`src/rtl/speles_logika_param_if.sv`:
```
// speles_logika_param_if: player-side signal bundle of the guessing-game controller.
// The game controller takes the slave view; whatever drives the buttons and the
// comparator and watches the status takes the master view.
interface speles_logika_param_if #(
    parameter int LEVEL_W = 8,
    parameter int VAL_W   = 5
);
    logic               guess_b;
    logic               cmp_r;
    logic               end_f;
    logic [2:0]         state;
    logic [LEVEL_W-1:0] level;
    logic               set_f;
    logic [VAL_W-1:0]   set_v;
    logic [3:0]         tries_left;
    logic               win_f;
    logic               lose_f;

    modport master (
        output guess_b, cmp_r, end_f,
        input  state, level, set_f, set_v, tries_left, win_f, lose_f
    );

    modport slave (
        input  guess_b, cmp_r, end_f,
        output state, level, set_f, set_v, tries_left, win_f, lose_f
    );
endinterface

```
`src/rtl/speles_logika_param.sv`:
```
// speles_logika_param: number-guessing game controller.
// A free-running maximal-length LFSR supplies each level's target value; the player
// gets MAX_TRIES wrong guesses per level and must clear NUM_LEVELS levels.
// Optional build macro: GUESS_TIMEOUT_EN -- when defined, sitting in GUESS for
// TIMEOUT_CYC cycles without a guess counts as a wrong guess.
module speles_logika_param #(
    parameter int LEVEL_W     = 8,
    parameter int VAL_W       = 5,
    parameter int MAX_TRIES   = 3,
    parameter int NUM_LEVELS  = 4,
    parameter int SEED        = 1,
    parameter int TIMEOUT_CYC = 1000
) (
    input logic                  clk,
    input logic                  rst,
    speles_logika_param_if.slave bus
);
    typedef enum logic [2:0] {
        IDLE  = 3'd0,
        LOAD  = 3'd1,
        GUESS = 3'd2,
        CHECK = 3'd3,
        WIN   = 3'd4,
        LOSE  = 3'd5,
        DONE  = 3'd6
    } state_t;

    // Feedback taps (bit n-1 and k-1 for polynomial x^n + x^k + ...); SEED must be nonzero.
    localparam logic [7:0] TAPS8 = (VAL_W == 3) ? 8'h06 :
                                   (VAL_W == 4) ? 8'h0C :
                                   (VAL_W == 5) ? 8'h14 :
                                   (VAL_W == 6) ? 8'h30 :
                                   (VAL_W == 7) ? 8'h60 : 8'hB8;
    localparam logic [VAL_W-1:0]   TAPS      = TAPS8[VAL_W-1:0];
    localparam logic [LEVEL_W-1:0] LEVEL_TOP = LEVEL_W'(NUM_LEVELS);
    localparam logic [3:0]         TRIES_INI = 4'(MAX_TRIES);

    state_t             state_q, state_d;
    logic [LEVEL_W-1:0] level_q, level_d;
    logic [VAL_W-1:0]   set_v_q, set_v_d;
    logic [VAL_W-1:0]   lfsr_q, lfsr_d;
    logic [3:0]         tries_q, tries_d;
    logic               set_f_q, set_f_d;
    logic               win_f_q, win_f_d;
    logic               lose_f_q, lose_f_d;
    logic               guess_q;
    logic               guess_p;
    logic               cmp_hit;

    assign guess_p = bus.guess_b & ~guess_q;
    assign lfsr_d  = {lfsr_q[VAL_W-2:0], ^(lfsr_q & TAPS)};

`ifdef GUESS_TIMEOUT_EN
    localparam int TO_W = $clog2(TIMEOUT_CYC + 1);
    localparam logic [TO_W-1:0] TO_LAST = TO_W'(TIMEOUT_CYC - 1);

    logic [TO_W-1:0] cnt_q, cnt_d;
    logic            to_q, to_d;

    // A timed-out guess reaches CHECK as a miss regardless of the comparator.
    assign cmp_hit = bus.cmp_r & ~to_q;

    // Idle counter for the GUESS timeout and the flag marking a timed-out CHECK.
    always_ff @(posedge clk or posedge rst) begin
        if (rst) begin
            cnt_q <= '0;
            to_q  <= 1'b0;
        end else begin
            cnt_q <= cnt_d;
            to_q  <= to_d;
        end
    end
`else
    logic unused_timeout;

    assign cmp_hit        = bus.cmp_r;
    assign unused_timeout = ^32'(TIMEOUT_CYC);
`endif

    // Next-state and datapath decisions; abort beats every other event.
    always_comb begin
        state_d = state_q;
        level_d = level_q;
        set_v_d = set_v_q;
        tries_d = tries_q;
`ifdef GUESS_TIMEOUT_EN
        cnt_d   = '0;
        to_d    = 1'b0;
`endif
        if (bus.end_f) begin
            state_d = IDLE;
            level_d = '0;
        end else begin
            case (state_q)
                IDLE: begin
                    level_d = '0;
                    if (guess_p) begin
                        state_d = LOAD;
                        set_v_d = lfsr_q;
                        tries_d = TRIES_INI;
                    end
                end
                LOAD: state_d = GUESS;
                GUESS: begin
`ifdef GUESS_TIMEOUT_EN
                    if (guess_p) begin
                        state_d = CHECK;
                    end else if (cnt_q == TO_LAST) begin
                        state_d = CHECK;
                        to_d    = 1'b1;
                    end else begin
                        cnt_d = cnt_q + 1'b1;
                    end
`else
                    if (guess_p) begin
                        state_d = CHECK;
                    end
`endif
                end
                CHECK: begin
                    if (cmp_hit) begin
                        state_d = WIN;
                        if (level_q != LEVEL_TOP) begin
                            level_d = level_q + 1'b1;
                        end
                    end else if (tries_q > 4'd1) begin
                        state_d = GUESS;
                        tries_d = tries_q - 1'b1;
                    end else begin
                        state_d = LOSE;
                        tries_d = 4'd0;
                    end
                end
                WIN: begin
                    if (level_q == LEVEL_TOP) begin
                        state_d = DONE;
                    end else if (guess_p) begin
                        state_d = LOAD;
                        set_v_d = lfsr_q;
                        tries_d = TRIES_INI;
                    end
                end
                LOSE, DONE: begin
                    if (guess_p) begin
                        state_d = IDLE;
                        level_d = '0;
                    end
                end
                default: begin
                    state_d = IDLE;
                    level_d = '0;
                end
            endcase
        end
        set_f_d  = (state_d == LOAD);
        win_f_d  = (state_d == WIN) || (state_d == DONE);
        lose_f_d = (state_d == LOSE);
    end

    // Game state, registered status outputs, LFSR and button history.
    always_ff @(posedge clk or posedge rst) begin
        if (rst) begin
            state_q  <= IDLE;
            level_q  <= '0;
            set_v_q  <= '0;
            tries_q  <= '0;
            set_f_q  <= 1'b0;
            win_f_q  <= 1'b0;
            lose_f_q <= 1'b0;
            lfsr_q   <= VAL_W'(SEED);
            guess_q  <= 1'b1;
        end else begin
            state_q  <= state_d;
            level_q  <= level_d;
            set_v_q  <= set_v_d;
            tries_q  <= tries_d;
            set_f_q  <= set_f_d;
            win_f_q  <= win_f_d;
            lose_f_q <= lose_f_d;
            lfsr_q   <= lfsr_d;
            guess_q  <= bus.guess_b;
        end
    end

    assign bus.state      = state_q;
    assign bus.level      = level_q;
    assign bus.set_f      = set_f_q;
    assign bus.set_v      = set_v_q;
    assign bus.tries_left = tries_q;
    assign bus.win_f      = win_f_q;
    assign bus.lose_f     = lose_f_q;
endmodule
```
`src/flat_wrapper.sv`:
```
// flat-port wrapper written by rule: the top's interface ports become plain ports
module speles_logika_param_flat 
#(
    parameter int LEVEL_W     = 8,
    parameter int VAL_W       = 5,
    parameter int MAX_TRIES   = 3,
    parameter int NUM_LEVELS  = 4,
    parameter int SEED        = 1,
    parameter int TIMEOUT_CYC = 1000
)
  (clk, rst, bus_guess_b, bus_cmp_r, bus_end_f, bus_state, bus_level, bus_set_f, bus_set_v, bus_tries_left, bus_win_f, bus_lose_f);
  speles_logika_param_if #(.LEVEL_W(LEVEL_W), .VAL_W(VAL_W)) bus_i ();
  input logic clk;
  input logic rst;
  input wire logic [$bits(bus_i.guess_b)-1:0] bus_guess_b;
  input wire logic [$bits(bus_i.cmp_r)-1:0] bus_cmp_r;
  input wire logic [$bits(bus_i.end_f)-1:0] bus_end_f;
  output wire logic [$bits(bus_i.state)-1:0] bus_state;
  output wire logic [$bits(bus_i.level)-1:0] bus_level;
  output wire logic [$bits(bus_i.set_f)-1:0] bus_set_f;
  output wire logic [$bits(bus_i.set_v)-1:0] bus_set_v;
  output wire logic [$bits(bus_i.tries_left)-1:0] bus_tries_left;
  output wire logic [$bits(bus_i.win_f)-1:0] bus_win_f;
  output wire logic [$bits(bus_i.lose_f)-1:0] bus_lose_f;
  assign bus_i.guess_b = bus_guess_b;
  assign bus_i.cmp_r = bus_cmp_r;
  assign bus_i.end_f = bus_end_f;
  assign bus_state = bus_i.state;
  assign bus_level = bus_i.level;
  assign bus_set_f = bus_i.set_f;
  assign bus_set_v = bus_i.set_v;
  assign bus_tries_left = bus_i.tries_left;
  assign bus_win_f = bus_i.win_f;
  assign bus_lose_f = bus_i.lose_f;
  speles_logika_param #(.LEVEL_W(LEVEL_W), .VAL_W(VAL_W), .MAX_TRIES(MAX_TRIES), .NUM_LEVELS(NUM_LEVELS), .SEED(SEED), .TIMEOUT_CYC(TIMEOUT_CYC)) u_core (.clk(clk), .rst(rst), .bus(bus_i));
endmodule
```
`config.mk`:
```
export PLATFORM = asap7
export DESIGN_NAME = speles_logika_param_flat
export DESIGN_NICKNAME = d
export VERILOG_FILES = /design/src/rtl/speles_logika_param_if.sv /design/src/rtl/speles_logika_param.sv /design/src/flat_wrapper.sv
export SDC_FILE = /design/constraint.sdc
export NUM_CORES = 1
export LEC_CHECK = 0
export BUFFER_PORTS_ARGS = -buffer_cell BUFx2_ASAP7_75t_R
export CAP_MARGIN = 20
export CORE_MARGIN = 1
export CORE_UTILIZATION = 40
export CORNER = TC
export DETAILED_ROUTE_END_ITERATION = 6
export MAX_ROUTING_LAYER = M5
export SKIP_CTS_REPAIR_TIMING = 1
export SLEW_MARGIN = 10
export SYNTH_ARGS = -nofsm -noshare
export SYNTH_HDL_FRONTEND = slang
export SYNTH_SLANG_ARGS = --single-unit
```
`constraint.sdc`:
```
# times in ps, capacitances in fF
create_clock -name clk -period 480 [get_ports clk]
set_input_delay 48 -clock clk [delete_from_list [all_inputs] [get_ports clk]]
set_output_delay 48 -clock clk [all_outputs]
set_load 1 [all_outputs]
```
# [Yosys cells after proc, flatten, opt, wreduce, memory -nomap -nowiden]
# Index checks and enable logic that the tools add are counted.
# W data, S select, Z words.
[totals] word_cells=64 output_inout_bits=23 register_bits=29 input_bits=5
[op_classes] order_cmp=1 muxes=21 eq_ne=18 bitwise_logic=3 n_addsub=2 reduce_logical=10
[ops] op="$mux W8" count=4
[ops] op="$pmux W8 S3" count=1
[ops] op="$mux W3" count=7
[ops] op="$eq A3 B3 Y1 const B" count=6
[ops] op="$pmux W3 S6" count=1
[ops] op="$mux W4" count=4
[ops] op="$pmux W4 S3" count=1
[ops] op="$mux W5" count=2
[ops] op="$pmux W5 S2" count=1
[ops] op="$add A8 B1 Y8 const B" count=1
[ops] op="$eq A8 B3 Y1 const B" count=1
[ops] op="$ne A8 B3 Y1 const B" count=1
[ops] op="$reduce_and A4 Y1" count=2
[ops] op="$eq A3 B1 Y1 const B" count=2
[ops] op="$eq A3 B2 Y1 const B" count=2
[ops] op="$ne A3 B2 Y1 const B" count=2
[ops] op="$reduce_xor A5 Y1" count=1
[ops] op="$gt A4 B1 Y1 const B" count=1
[ops] op="$ne A2 B2 Y1 const B" count=2
[ops] op="$sub A4 B1 Y4 const B" count=1
[ops] op="$logic_not A3 Y1" count=1
[ops] op="$ne A3 B3 Y1 const B" count=1
[ops] op="$reduce_and A3 Y1" count=1
[ops] op="$reduce_bool A3 Y1" count=1
[ops] op="other kinds (7)" count=8

# [Longest topological paths before layout]
# Gate-level depths: netlist of run 1.
[depth] word_depth=8 ltp_mapped=7 depth_no_buf=5

# [Least setup slack after synthesis of run 1]
# No wires, ideal clock.
[synth_path] path_kind="flip-flop to flip-flop" start="register u_core.level_q[0], in the netlist u_core.bus.level[0]" end="register u_core.tries_q[1], in the netlist u_core.bus.tries_left[1]" arrival_ps=264.8 setup_time_ps=28.3 synth_period_minus_slack_ps=293.1 path_stages_with_launch=6 t_required_ps=451.7 n_path_buf=0 path_slack_ps=186.9 cell_sequence="DFFASRHQNx1 > AND4x1 > AND5x2 > AOI221x1 > AND3x1 > OAI21x1"
[synth_between] elab_chain_len=3
[synth_rtl] item="start, declared" line="speles_logika_param.sv:39" text="logic [LEVEL_W-1:0] level_q, level_d;"
[synth_rtl] item="start signal, assigned" line="speles_logika_param.sv:174" text="level_q <= level_d;"
[synth_rtl] item="$eq A8 B3 Y1" line="speles_logika_param.sv:135" text="if (level_q == LEVEL_TOP) begin"
[synth_rtl] item="$ne A2 B2 Y1 (no source line)"
[synth_rtl] item="$reduce_and A4 Y1 (no source line)"
[synth_rtl] item="end signal, assigned" line="speles_logika_param.sv:176" text="tries_q <= tries_d;"
[synth_rtl] item="end, declared" line="speles_logika_param.sv:42" text="logic [3:0] tries_q, tries_d;"
# Every way passes these cells.
# A chain may end at the register's enable or synchronous reset.

# [Worst setup path in the final report of run 1]
[layout_path] start="register u_core.level_q[0], in the netlist u_core.bus.level[0]" end="register u_core.set_v_q[4], in the netlist u_core.bus.set_v[4]"
[layout_between] elab_chain_len=3
[layout_rtl] item="$eq A8 B3 Y1" line="speles_logika_param.sv:135"
[layout_rtl] item="$ne A2 B2 Y1 (no source line)"
[layout_rtl] item="$reduce_and A3 Y1 (no source line)"
[layout_rtl] item="end signal, assigned" line="speles_logika_param.sv:175" text="set_v_q <= set_v_d;"
[layout_rtl] item="end, declared" line="speles_logika_param.sv:40" text="logic [VAL_W-1:0] set_v_q, set_v_d;"
# Every way passes these cells.

==> impl_summary.md, run 1 <==
STA
For the final routed database, the setup TNS stands at 0 ps. The post-route minimum period is 327 ps. Headroom to the max-slew limit came out at 44.3%. The transition time at the pin with the least slew margin is 178 ps. Between clock sinks in the finished design, the worst skew comes to 4.44 ps. Setup violations remaining at the end of the flow were counted as 0. The portion of the clock cycle consumed by the worst path in the final layout is 68.1%.

The number of hold violations in the final report is 0. Setup repair after global routing left no endpoint under its margin. The upper clock frequency limit is 3060 MHz.

The number of max-slew violations in the final report is 0.

Pwr
Internal power comes to 102 uW. The maximum resistive drop on vdd is 1.03 mV. Dividing total power by cell area gives a power density of 5180 nW/um2.

The static power due to leakage is 20.1 nW. The total design power is 147 uW. The part of the power in the clock network is 38.7%. Of the total power, registers draw 40.1%. Combinational logic burns 21.2% of the power. In this run switching power makes up 31.1% of total power.

The power spent charging and discharging nets is 45.8 uW.

Worst setup path
The terminus of the critical flop-to-flop path is u_core.bus.set_v[4]. Counting cells, the worst reg-to-reg path comes to 5. The startpoint-to-endpoint class of the critical path is reg2reg. The worst register-to-register path begins at u_core.bus.level[0]. STA classifies the critical path endpoint as a flip-flop. At the worst endpoint, the required time is 512 ps. The maximum fanout count along the critical path is 11.

Following the worst setup path forward leads to its endpoint at u_core.bus.set_v[4]. In this run the register-to-register setup slack is 153 ps. The worst setup path is launched from a flip-flop. Tracing the worst setup path back leads to its startpoint at u_core.bus.level[0].

The arrival time reported for the critical path endpoint is 359 ps.

Floorplanning
Measured along the y axis, the die boundary spans 9.62 um. The initial core utilization is 42.1%. The core region is 55.1 um2.

The die is 9.62 um wide. The floorplan has 27 rows. 28 I/O pins were placed. The die area is 92.5 um2.

CTS
The clock latency at the later pin of the worst-skew pair is 50 ps. In this run the deepest clock path goes through 2 buffers. The clock sink total is 29. The number of clock buffers added by TritonCTS is 5. The H-tree generated during clock tree synthesis spans 2 levels. The root cell of the clock tree is BUFx2_ASAP7_75t_R. Clock-pin slew was measured on the worst setup and hold paths at 29 ps. The clock tree from TritonCTS is done.

Placed design
The final estimated routing congestion in global placement is 0.551. The cell area after placement is 27.5 um2. Counting tap cells, the placed design contains a total of 271 instances. After legalization and detailed placement, the total HPWL measured 325 um.

The count of input and output buffers is 27.

Cells and area
Relative to the synthesized area, the layout overhead comes to 22.6%. Registers take 11.0 um2. The final standard cell count with taps included and fillers excluded is 280. The fraction of final layout cells with drive strength greater than 1 is 28.8%. After routing the design area is 28.4 um2. The combined area of the multi-input logic cells is 10.1 um2.

The final-stage net count is 230. Fill cells in the final layout number 296. The number of antenna repair diodes is 0.

Logic synthesis
DFFASRHQNx1_ASAP7_75t_R takes more of the synthesized area than any other cell. Each instance of the synthesized netlist takes up on average 0.137 um2. The dominant synthesized flop cell is DFFASRHQNx1_ASAP7_75t_R.

The post-synth design cell area is 23.2 um2. Summing the sequential cell areas from Yosys gives 47.4% of the chip area. For this run, asynchronously set or reset flops after synthesis account for 100%. The cell count after synthesis is 169. The register bit count reported by yosys is 29. The total number of yosys warnings is 1. Sorting the synthesized cells by area gives the leading types as DFFASRHQNx1_ASAP7_75t_R (47%), AO21x1_ASAP7_75t_R (6.0%), INVx1_ASAP7_75t_R (5.8%). In this run the biggest area consumer among cell types represents 47.4% of the synthesized area. The count of different cell masters after synthesis is 29.

Route
The routed via count is 1618. After detailed routing, the average wire length per cell comes to 1.47 um. The starting DRC count in detailed routing is 24.

In the routed layout, each cell is associated on average with a via count of 5.78. The final routed wirelength across all metal layers is 411 um. In the routed design, unresolved DRC markers number 0. Once detail routing completed, the nets flagged for antenna violations numbered 0. The length of the first detailed-routing pass in iterations is 3.

Hold path
The worst min-delay path category is in2reg.

Global routing
The via count of the first global-routing pass is 1454. The first global-routing pass estimated 660 um of wire. After global routing the overflow that remains totals 0.

Entering global routing, the biggest net connects 22 pins. The total track usage is 7.52%.

Outcome
The run finished with clean final reports.

Job
The number of max-cap violations is 0.
worst min-delay path by stage:
stage | start | endpoint | slack, ps | cells after the start
global route | bus_guess_b | u_core.guess_q | 12 | 2
global placement | u_core.lfsr_q[3] | u_core.lfsr_q[4] | 55 | 1
floorplan | bus_guess_b | u_core.guess_q | 38 | 0
detailed placement | u_core.lfsr_q[0] | u_core.lfsr_q[1] | 55 | 1
CTS | bus_guess_b | u_core.guess_q | -4 | 1
finish | bus_guess_b | u_core.guess_q | 15 | 2
state kept, by name, summed over array words and instances (netlist names):
register,count
u_core.bus.level,8
u_core.bus.set_v,5
u_core.lfsr_q,5
u_core.bus.tries_left,4
u_core.bus.state,3
u_core.bus.lose_f,1
u_core.bus.set_f,1
u_core.bus.win_f,1
u_core.guess_q,1
cells in the mapped netlist, drive strengths merged, types with 2 or more instances:
master	n
AND2	9
AND3	9
AND4	4
AO21	17
AO221	2
AOI21	6
BUF	8
DFFASRHQN	29
INV	32
NAND2	11
NOR2	9
OA21	10
OAI21	6
OR2	3
OR3	3
kinds of logic (layout without fill, tap and decap cells):
| group | after synthesis | in the layout | synth area share, % |
|---|---|---|---|
| AND/OR/NAND/NOR | 52 | 52 | 21.2 |
| AO/OA/AOI/OAI | 46 | 46 | 21.7 |
| other | 1 | 29 | 0.188 |
| XOR/XNOR | 1 | 1 | 0.691 |
| buffers and inverters | 40 | 69 | 8.79 |
| flip-flops | 29 | 29 | 47.4 |
cell usage in the layout (no fill, tap or decap):
cell / instances
AO32x1_ASAP7_75t_R: 1
AO21x1_ASAP7_75t_R: 16
AOI221x1_ASAP7_75t_R: 1
OA211x2_ASAP7_75t_R: 1
OR3x1_ASAP7_75t_R: 3
OA21x2_ASAP7_75t_R: 10
OR4x1_ASAP7_75t_R: 1
AOI211x1_ASAP7_75t_R: 1
AOI21x1_ASAP7_75t_R: 6
AND5x2_ASAP7_75t_R: 1
BUFx10_ASAP7_75t_R: 1
OR5x1_ASAP7_75t_R: 1
DFFASRHQNx1_ASAP7_75t_R: 29
AND3x1_ASAP7_75t_R: 9
XOR2x2_ASAP7_75t_R: 1
BUFx8_ASAP7_75t_R: 2
NOR2x1_ASAP7_75t_R: 9
AO221x1_ASAP7_75t_R: 2
AND2x2_ASAP7_75t_R: 9
NOR3x1_ASAP7_75t_R: 1
TIEHIx1_ASAP7_75t_R: 29
OR2x2_ASAP7_75t_R: 3
AO21x2_ASAP7_75t_R: 1
BUFx3_ASAP7_75t_R: 1
AND4x1_ASAP7_75t_R: 4
OA31x2_ASAP7_75t_R: 1
INVx1_ASAP7_75t_R: 31
INVx3_ASAP7_75t_R: 1
BUFx2_ASAP7_75t_R: 33
NAND2x1_ASAP7_75t_R: 11
OAI21x1_ASAP7_75t_R: 6
metal layers:
metal	vias to the layer above	wire length [um]	track usage (%)
M1	634	-	-
M2	888	171	13.8
M3	75	188	10.2
M4	21	30	2.28
M5	0	20	2.24
M6	0	0	-
M7	-	0	-
power groups by stage:
stage | Clock [mW] | Combinational, mW | Sequential, mW
after floorplan | 0 | 0.0246 | 0.0587
after global placement | 0 | 0.0310 | 0.0606
after detailed placement | 0 | 0.0313 | 0.0607
after CTS | 0.0581 | 0.0314 | 0.0591
after global routing | 0.0601 | 0.0331 | 0.0594
final | 0.0571 | 0.0313 | 0.0591
through the flow:
step | utilization [%] | worst slack, ps | hold WS [ps]
final | 51.6 | 153 | 14.6
after global routing | 51.6 | 139 | 12.0
after CTS | 51.5 | 152 | -3.57
after detailed placement | 49.8 | 154 | 55.1
after global placement | 49.8 | 164 | 55.2
after floorplan | - | 187 | 37.6
cell type report:
type	instances	area share, %
multi-input cells	99	35.6
tie cells	29	4.46
flip-flops and latches	29	38.6
clock buffers	8	3.23
well taps	54	5.54
repair buffers	29	7.48
inverters	32	5.02
worst max-delay path, cell delays in order, from the launching register on:
cell	delay (ps)
DFFASRHQNx1_ASAP7_75t_R	81
AND4x1_ASAP7_75t_R	39
AND5x2_ASAP7_75t_R	56
AOI211x1_ASAP7_75t_R	75
NAND2x1_ASAP7_75t_R	30
OA21x2_ASAP7_75t_R	26
(Power assumes the default switching activity.)
==> run 2, diff against run 1 <==
Settings changed: ABC_AREA set to 1.
Clock period 480 ps to 300 ps, I/O delays scaled along.
==> run 2 against run 1 <==
  * Register-to-register slack got worse by 140 ps
  * First-iteration DRC count decreased by 63%
  * Sequential cell count unchanged
  * Fmax increased by 15%
  * Combinational power increased by 91%
  * Clock-buffer cell count decreased by 2
  * Non-clock buffer count increased by 14
  * Wire length increased by 8.3%
  * Critical endpoint is now u_core.bus.level[2]
  * Largest power group unchanged
  * Highest routed layer unchanged
==> impl_summary.md, run 2 <==
Logic synthesis
The cell count after synthesis is 212 (+25%). The total number of yosys warnings was 1 (unchanged). The proportion of synthesized flip-flops having asynchronous set or reset came to 100% (unchanged). By count the netlist is led by INVx1_ASAP7_75t_R (36), NAND2x1_ASAP7_75t_R (30), DFFASRHQNx1_ASAP7_75t_R (29). Ranked by total cell area, the synthesized netlist is headed by DFFASRHQNx1_ASAP7_75t_R (39%), NAND2x1_ASAP7_75t_R (9.4%), NOR2x1_ASAP7_75t_R (8.5%). DFFASRHQNx1_ASAP7_75t_R takes more of the synthesized area than any other cell.

The average instance area after synthesis is 0.131 um2 (-4.4%). The cell with the most instances after synthesis is INVx1_ASAP7_75t_R. The post-synth design cell area is 27.8 um2 (+20%). The area fraction of the dominant cell type after synthesis is 39.5% (-7.9 points).

The register bit count reported by yosys is 29 (unchanged). The portion of the post-synthesis area used by sequential elements is 39.5% (-7.9 points). The dominant synthesized flop cell is DFFASRHQNx1_ASAP7_75t_R.

The count of different cell masters after synthesis is 26 (-10%).

Route
The via density per instance is 5.22 (-9.7%). The length of the first detailed-routing pass in iterations is 2 (-1). The mean routed wirelength per cell is 1.30 um (-12%). The routed via count was 1789 (+11%). The starting DRC count in detailed routing is 9 (-63%).

The final routed wirelength across all metal layers is 445 um (+8.3%). The post-route antenna net violation count is 0 (unchanged). The residual DRC count is 0 (unchanged).

Cells and area
The final core area utilization is 50.6% (-1.0 points). The final standard cell count with taps included and fillers excluded is 343 (+23%). The final-stage net count was 288 (+25%).

The fraction of final layout cells with drive strength greater than 1 was 30.0% (+1.3 points). The most frequent standard cell in the layout excluding fill and tap cells is INVx1_ASAP7_75t_R. The final design instance area without fill came to 34.1 um2 (+20%).

The flip-flop count of the largest register, all copies and words added was 8 (unchanged). The number of antenna repair diodes was 0 (unchanged). The area growth from synthesis to layout is 22.4%.

Leaving out fill and tap cells, the most frequent cells in the layout are INVx1_ASAP7_75t_R (36), BUFx2_ASAP7_75t_R (35), NAND2x1_ASAP7_75t_R (30).

Worst setup path
By instance count, the cell type seen most on the critical path is NAND2x2_ASAP7_75t_R. Tracing the worst setup path back leads to its startpoint at u_core.bus.state[0]. STA classifies the critical path startpoint as a flip-flop. The largest incremental delay on the critical path is 68 ps (-13 ps). The arrival time reported for the critical path endpoint is 316 ps (-43 ps). The slowest stage of the critical path is the DFFASRHQNx1_ASAP7_75t_R cell. The data required time of the critical path was 332 ps (-180 ps).

The worst reg2reg path depth is 9 (+4). The beginning of the worst register-to-register path is u_core.bus.state[0]. The worst setup path is captured at a flip-flop. The startpoint-to-endpoint class of the critical path is reg2reg. The signal on the critical path passes through BUFx6f, NOR2x2, AND2x4, NAND2x2, OR2x2, NAND2x2, BUFx6f, NAND2x2, OAI21x1.

The minimum setup slack among reg-to-reg paths was 16 ps (-137 ps). The worst register-to-register path ends at u_core.bus.level[2]. The maximum fanout count along the critical path is 10 (-1).

CTS
The number of H-tree levels came to 2 (unchanged). The number of buffers on the longest clock path is 2 (unchanged). The number of buffers created by CTS came to 5 (unchanged).

The clock sink total is 29 (unchanged). The clock latency at the later pin of the worst-skew pair was 50 ps (about the same). The clock tree from TritonCTS is done. The clock transition at the register clock pins on the worst setup and hold paths after CTS came to 28 ps (about the same). The cell sitting at the root of the clock tree is a BUFx2_ASAP7_75t_R.

Global routing
The M2 track utilization from global routing is 12.9% (-0.91 points). The global-route M4 utilization was 1.91% (-0.37 points). The largest net degree at the start of global routing is 18 (-18%).

The global routing stage identified its most utilized layer as M2. The total track usage was 7.25% (-0.27 points). The via count of the first global-routing pass was 1760 (+21%). The sum of overflow across all layers after global routing is 0 (unchanged). The first-pass GRT wire length is 780 um (+18%).

The global routing M3 resource utilization is 10.4% (+0.20 points).

Pwr
The part of the power in combinational logic came to 28.4% (+7.2 points). The share of total power in sequential cells is 37.6% (-2.5 points). The power density of the placed cells came to 6160 nW/um2 (+19%).

The power spent charging and discharging nets is 79.8 uW (+74%). The static power due to leakage is 26.8 nW (+34%). The part of the power in the clock network is 34.0% (-4.7 points).

The maximum resistive drop on vdd is 1.38 mV (+34%). The switching power as a share of total power is 38.0% (+6.9 points). The total internal power is 130 uW (+28%).

Floorplanning
The die outline height is 10.3 um (+7.5%). The initial core utilization is 41.3% (-0.77 points). The die area came to 107 um2 (+16%). The number of top-level pins is 28 (unchanged).

The count of standard-cell rows is 30 (+11%). The core outline area came to 67.4 um2 (+22%). The die boundary width is 10.3 um (+7.5%).

STA
The final sum of negative setup slack came to 0 ps (unchanged). The post-route minimum period is 284 ps (-43.0 ps). The number of hold violations in the final report is 0 (unchanged). The transition time at the pin with the least slew margin is 122 ps (-56.2 ps). The number of max-slew violations in the final report is 0 (unchanged). The tightest hold margin was 3.22 ps (-11.4 ps). Setup repair after global routing left no endpoint under its margin. The portion of the clock cycle consumed by the worst path in the final layout was 94.6% (+27 points).

The remaining max-slew budget at the tightest pin is 61.8% (+18 points). The post-route clock skew is 3.89 ps (-0.542 ps). The upper clock frequency limit was 3520 MHz (+15%). The number of endpoints failing setup at the final stage came to 0 (unchanged).

Hold path
The min-delay analysis places its worst path in the category in2async.

Outcome
The run finished with clean final reports.

Placed design
The final estimated routing congestion in global placement came to 0.567 (+3.0%). The instance count after placement with tap cells included is 332 (+23%). The count of input and output buffers came to 27 (unchanged).

The half-perimeter wire length of the detailed placement result was 359 um (+10%). The cell area after placement is 33.1 um2 (+21%).

Job
The number of max-cap violations came to 0 (unchanged).
==> run 2: cell count changes after synthesis, moves of 5 or more <==
cell and delta:
AND3x1_ASAP7_75t_R -7, BUFx2_ASAP7_75t_R -5, AO21x1_ASAP7_75t_R -9, OAI21x1_ASAP7_75t_R +11, NAND3x1_ASAP7_75t_R +5, NOR2x1_ASAP7_75t_R +18, INVx2_ASAP7_75t_R +5, NAND2x2_ASAP7_75t_R +8
INVx1_ASAP7_75t_R +5, OA21x2_ASAP7_75t_R -5, NAND2x1_ASAP7_75t_R +19
==> run 2: how the worst max path moves through the flow <==
stage	end	slack (ps)
floorplan	u_core.bus.level[2]	32
global placement	u_core.bus.level[2]	15
detailed placement	u_core.bus.level[3]	13
CTS	u_core.bus.level[2]	8
global route	u_core.bus.level[2]	5
finish	u_core.bus.level[2]	16
==> run 2: cells by family (layout without fill, tap and decap cells) <==
| family | count (synthesis) | in the layout | share of synthesized area (%) |
|---|---|---|---|
| xor gates and xnor gates | 4 | 4 | 2.30 |
| and+or+nand+nor | 92 | 92 | 33.4 |
| buffers and inverters | 49 | 92 | 10.2 |
| DFF | 29 | 29 | 39.5 |
| other | 1 | 29 | 0.157 |
| AOI/OAI and AO/OA | 37 | 37 | 14.5 |
==> run 2: worst max-delay path: cells and delay by family, from the launching register on <==
| kind | cells | cell delay (ps) |
|---|---|---|
| flip-flops | 1 | 68 |
| AO/OA/AOI/OAI | 1 | 7 |
| AND/OR/NAND/NOR | 6 | 127 |
| buffers and inverters | 2 | 59 |
==> run 2: cell type report <==
cell class / instances / area, um2
multi-input combinational: 133 / 14.0
sequential: 29 / 11.0
clock buffer: 6 / 0.569
tie: 29 / 1.27
fill: 409 / 33.3
timing repair buffer: 43 / 3.50
inverter: 42 / 1.95
tap: 60 / 1.75
clock inverter: 1 / 0.0729
==> run 2: metrics by stage <==
step           worst slack (ps)  power [mW]
2_1_floorplan              31.6       0.130
3_3_place_gp               15.2       0.140
3_5_place_dp               12.9       0.140
4_1_cts                    8.44       0.211
5_1_grt                    4.60       0.219
6_report                   16.1       0.210
==> run 2: per-layer routing <==
metal,wire length (um),share of wire (%),up-vias
M7,0,0,-
M6,0,0,0
M5,17,3.8,0
M4,20,4.5,19
M3,213,48,65
M2,193,43,956
M1,-,-,749
==> run 2: power groups by stage <==
stage / combinational (mW) / clock, mW / sequential, mW
after floorplan: 0.0482 / 0 / 0.0813
after global placement: 0.0579 / 0 / 0.0821
after detailed placement: 0.0579 / 0 / 0.0822
after CTS: 0.0582 / 0.0729 / 0.0798
after global routing: 0.0636 / 0.0763 / 0.0793
final: 0.0597 / 0.0713 / 0.0789
==> run 3, diff against run 2 <==
Settings changed: REMOVE_ABC_BUFFERS set to 1.
==> run 3 against run 2 <==
  * Sequential share of layout area grew 0.21 points
  * Non-clock buffer count shrank 1
  * Die area is the same
  * Register-to-register slack lost 3 ps
  * Sequential power grew 1%
  * Clock skew grew 0.94 ps
  * Clock-buffer cell count is the same
  * Combinational power shrank 5.7%
  * Design area shrank 0.64%
  * Fmax shrank 0.94%
  * Clock power grew 3.4%
  * Global-route usage shrank 0.081 points
  * Critical path type unchanged
  * Largest power group unchanged
  * Highest routed layer unchanged
==> impl_summary.md, run 3 (synthesis results as in run 2) <==
Outcome
The flow ran to the end, and the final reports show no timing, DRC or antenna violations.

CTS
The number of H-tree levels was 2 (unchanged). The clock transition at the register clock pins on the worst setup and hold paths after CTS came to 31 ps (+3 ps). The number of buffers on the longest clock path is 2 (unchanged). The clock sink total is 29 (unchanged). The clock latency at the later pin of the worst-skew pair is 51 ps (about the same). The number of buffers created by CTS is 5 (unchanged). The clock tree from TritonCTS is done. The root buffer cell chosen for the clock tree is BUFx2_ASAP7_75t_R.

Worst setup path
The data required time of the critical path is 333 ps (about the same). The startpoint identified for the worst register-to-register timing path is u_core.bus.state[1]. The kind of capture point of the worst setup path is a flip-flop. The buffering stage count on the worst path with inverters included is 0 (-2). The capturing instance or port of the critical path is u_core.bus.level[0].

Tracing the worst setup path back leads to its startpoint at u_core.bus.state[1]. The terminus of the critical flop-to-flop path is u_core.bus.level[0]. The maximum fanout count along the critical path came to 14 (+4).

The arrival time reported for the critical path endpoint is 320 ps (+3 ps). The critical path is of the reg2reg type. The critical path startpoint category is a flip-flop. The worst reg2reg path depth came to 7 (-2). The number of cells on the critical path is 7 (-2). The signal on the critical path passes through NOR2x2, AND2x4, NAND2x2, OR2x2, NAND2x2, NAND2x1, NAND2x1. The largest incremental delay on the critical path came to 87 ps (+19 ps). The minimum setup slack among reg-to-reg paths came to 13 ps (-3 ps). Among all stages on the critical path, the largest delay is contributed by DFFASRHQNx1_ASAP7_75t_R. The family with the most delay on the worst path is simple AND/OR/NAND/NOR gates.

STA
The tightest hold margin is 4.83 ps (+1.61 ps). The upper clock frequency limit is 3490 MHz (-0.94%). The setup slack of the critical path after layout is 13.4 ps (-2.70 ps). The final sum of negative setup slack is 0 ps (unchanged). The remaining max-slew budget at the tightest pin is 67.2% (+5.3 points). The post-route minimum period is 287 ps (+2.70 ps). Setup repair after global routing left no endpoint under its margin. The number of max-slew violations in the final report is 0 (unchanged). The transition time at the pin with the least slew margin came to 105 ps (-17.1 ps). The number of endpoints failing setup at the final stage is 0 (unchanged). The post-route clock skew is 4.83 ps (+0.938 ps).

The number of hold violations in the final report was 0 (unchanged). The portion of the clock cycle consumed by the worst path in the final layout came to 95.5% (+0.90 points).

Hold path
The worst min-delay path category is in2async.

Job
The number of max-cap violations is 0 (unchanged).

Cells and area
In the layout the commonest cells are INVx1_ASAP7_75t_R (36), BUFx2_ASAP7_75t_R (36), NAND2x1_ASAP7_75t_R (30). The combined area of the multi-input logic cells is 14.0 um2 (unchanged). The final design instance area without fill was 33.9 um2 (-0.64%). The final core area utilization is 50.3% (-0.32 points). The fraction of final layout cells with drive strength greater than 1 is 30.0% (unchanged).

The number of antenna repair diodes is 0 (unchanged). The combined flip-flop and latch cell area is 11.0 um2 (unchanged). The filler cell count in the final layout is 385 (-5.9%). The final-stage net count is 287 (-0.35%).

The final standard cell count with taps included and fillers excluded is 343 (unchanged). Compared with the post-synthesis result, the final layout area differs by 21.6%. The flip-flop count of the largest register, all copies and words added came to 8 (unchanged).

Placed design
The half-perimeter wire length of the detailed placement result came to 362 um (+0.92%). The worst slack at placement is 15.2 ps (+2.34 ps). The instance count after placement with tap cells included is 331 (-0.30%). The cell area after placement came to 32.9 um2 (-0.79%). The final estimated routing congestion in global placement is 0.579 (+2.2%). The count of input and output buffers came to 27 (unchanged).

Route
The length of the first detailed-routing pass in iterations is 2 (unchanged). The starting DRC count in detailed routing is 23 (+14). The final routed wirelength across all metal layers was 449 um (+0.90%). The mean routed wirelength per cell was 1.31 um (+0.90%).

The routed via count is 1808 (+1.1%). The residual DRC count is 0 (unchanged). The post-route antenna net violation count is 0 (unchanged). The via density per instance is 5.27 (+1.1%).

Floorplanning
The die boundary width is 10.3 um (unchanged). The number of top-level pins is 28 (unchanged). The die area came to 107 um2 (unchanged).

The initial core utilization is 41.3% (unchanged). The die outline height was 10.3 um (unchanged). The core outline area came to 67.4 um2 (unchanged).

The count of standard-cell rows is 30 (unchanged).

Global routing
The first-pass GRT wire length is 760 um (-2.6%). The largest net degree at the start of global routing is 15 (-3). The via count of the first global-routing pass is 1748 (-0.68%). The total track usage is 7.17% (-0.081 points).

The sum of overflow across all layers after global routing came to 0 (unchanged).

Pwr
The share of total power in sequential cells is 38.1% (+0.5 points). The power spent charging and discharging nets is 82.9 uW (+3.9%). The power density of the placed cells came to 6200 nW/um2 (+0.60%). The part of the power in the clock network is 35.1% (+1.1 points). The static power due to leakage is 26.1 nW (-2.7%).

The total internal power is 127 uW (-2.4%). The maximum resistive drop on vdd is 2.04 mV (+48%). The total design power was 210 uW (about the same).

The part of the power in combinational logic was 26.8% (-1.6 points). The switching power as a share of total power is 39.5% (+1.5 points).
[run 3: cell count changes in the layout (fill, tap and decap cells not counted)]
cell / previous run / this run
BUFx10_ASAP7_75t_R: 1 / 0
BUFx2_ASAP7_75t_R: 35 / 36
BUFx3_ASAP7_75t_R: 10 / 11
BUFx6f_ASAP7_75t_R: 3 / 0
BUFx8_ASAP7_75t_R: 0 / 1
INVx4_ASAP7_75t_R: 1 / 2
[run 3: area by class of cell]
cell class              instances  area share [%]
well taps                      60            5.17
clock buffers                   6            1.59
clock inverters                 2           0.474
flip-flops and latches         29            32.5
multi-input cells             133            41.3
inverters                      42            5.77
tie cells                      29            3.75
repair buffers                 42            9.52
[run 3: worst min-delay path: stages]
cell and delay (ps):
BUFx2_ASAP7_75t_R 15, BUFx2_ASAP7_75t_R 17, INVx1_ASAP7_75t_R 31
[run 3: layer usage]
metal / vias to the layer above / wire [um] / GRT usage (%)
M7: - / 0 / -
M6: 0 / 0 / -
M5: 0 / 17 / 2.41
M4: 22 / 24 / 1.57
M3: 64 / 219 / 10.8
M2: 974 / 187 / 12.2
M1: 748 / - / -
[run 3: how the worst min path moves through the flow]
stage	end	slack [ps]
after floorplan	u_core.guess_q	20
after global placement	u_core.guess_q	38
after detailed placement	u_core.guess_q	38
after CTS	u_core.guess_q	-23
after global routing	u_core.bus.set_v[4]	2
final	u_core.bus.set_v[0]	5
[run 3: power groups by stage]
stage / clock, mW / combinational (mW) / sequential [mW]
finish: 0.0737 / 0.0563 / 0.0799
global route: 0.0788 / 0.0603 / 0.0803
CTS: 0.0753 / 0.0560 / 0.0800
detailed placement: 0 / 0.0559 / 0.0824
global placement: 0 / 0.0559 / 0.0823
floorplan: 0 / 0.0439 / 0.0822
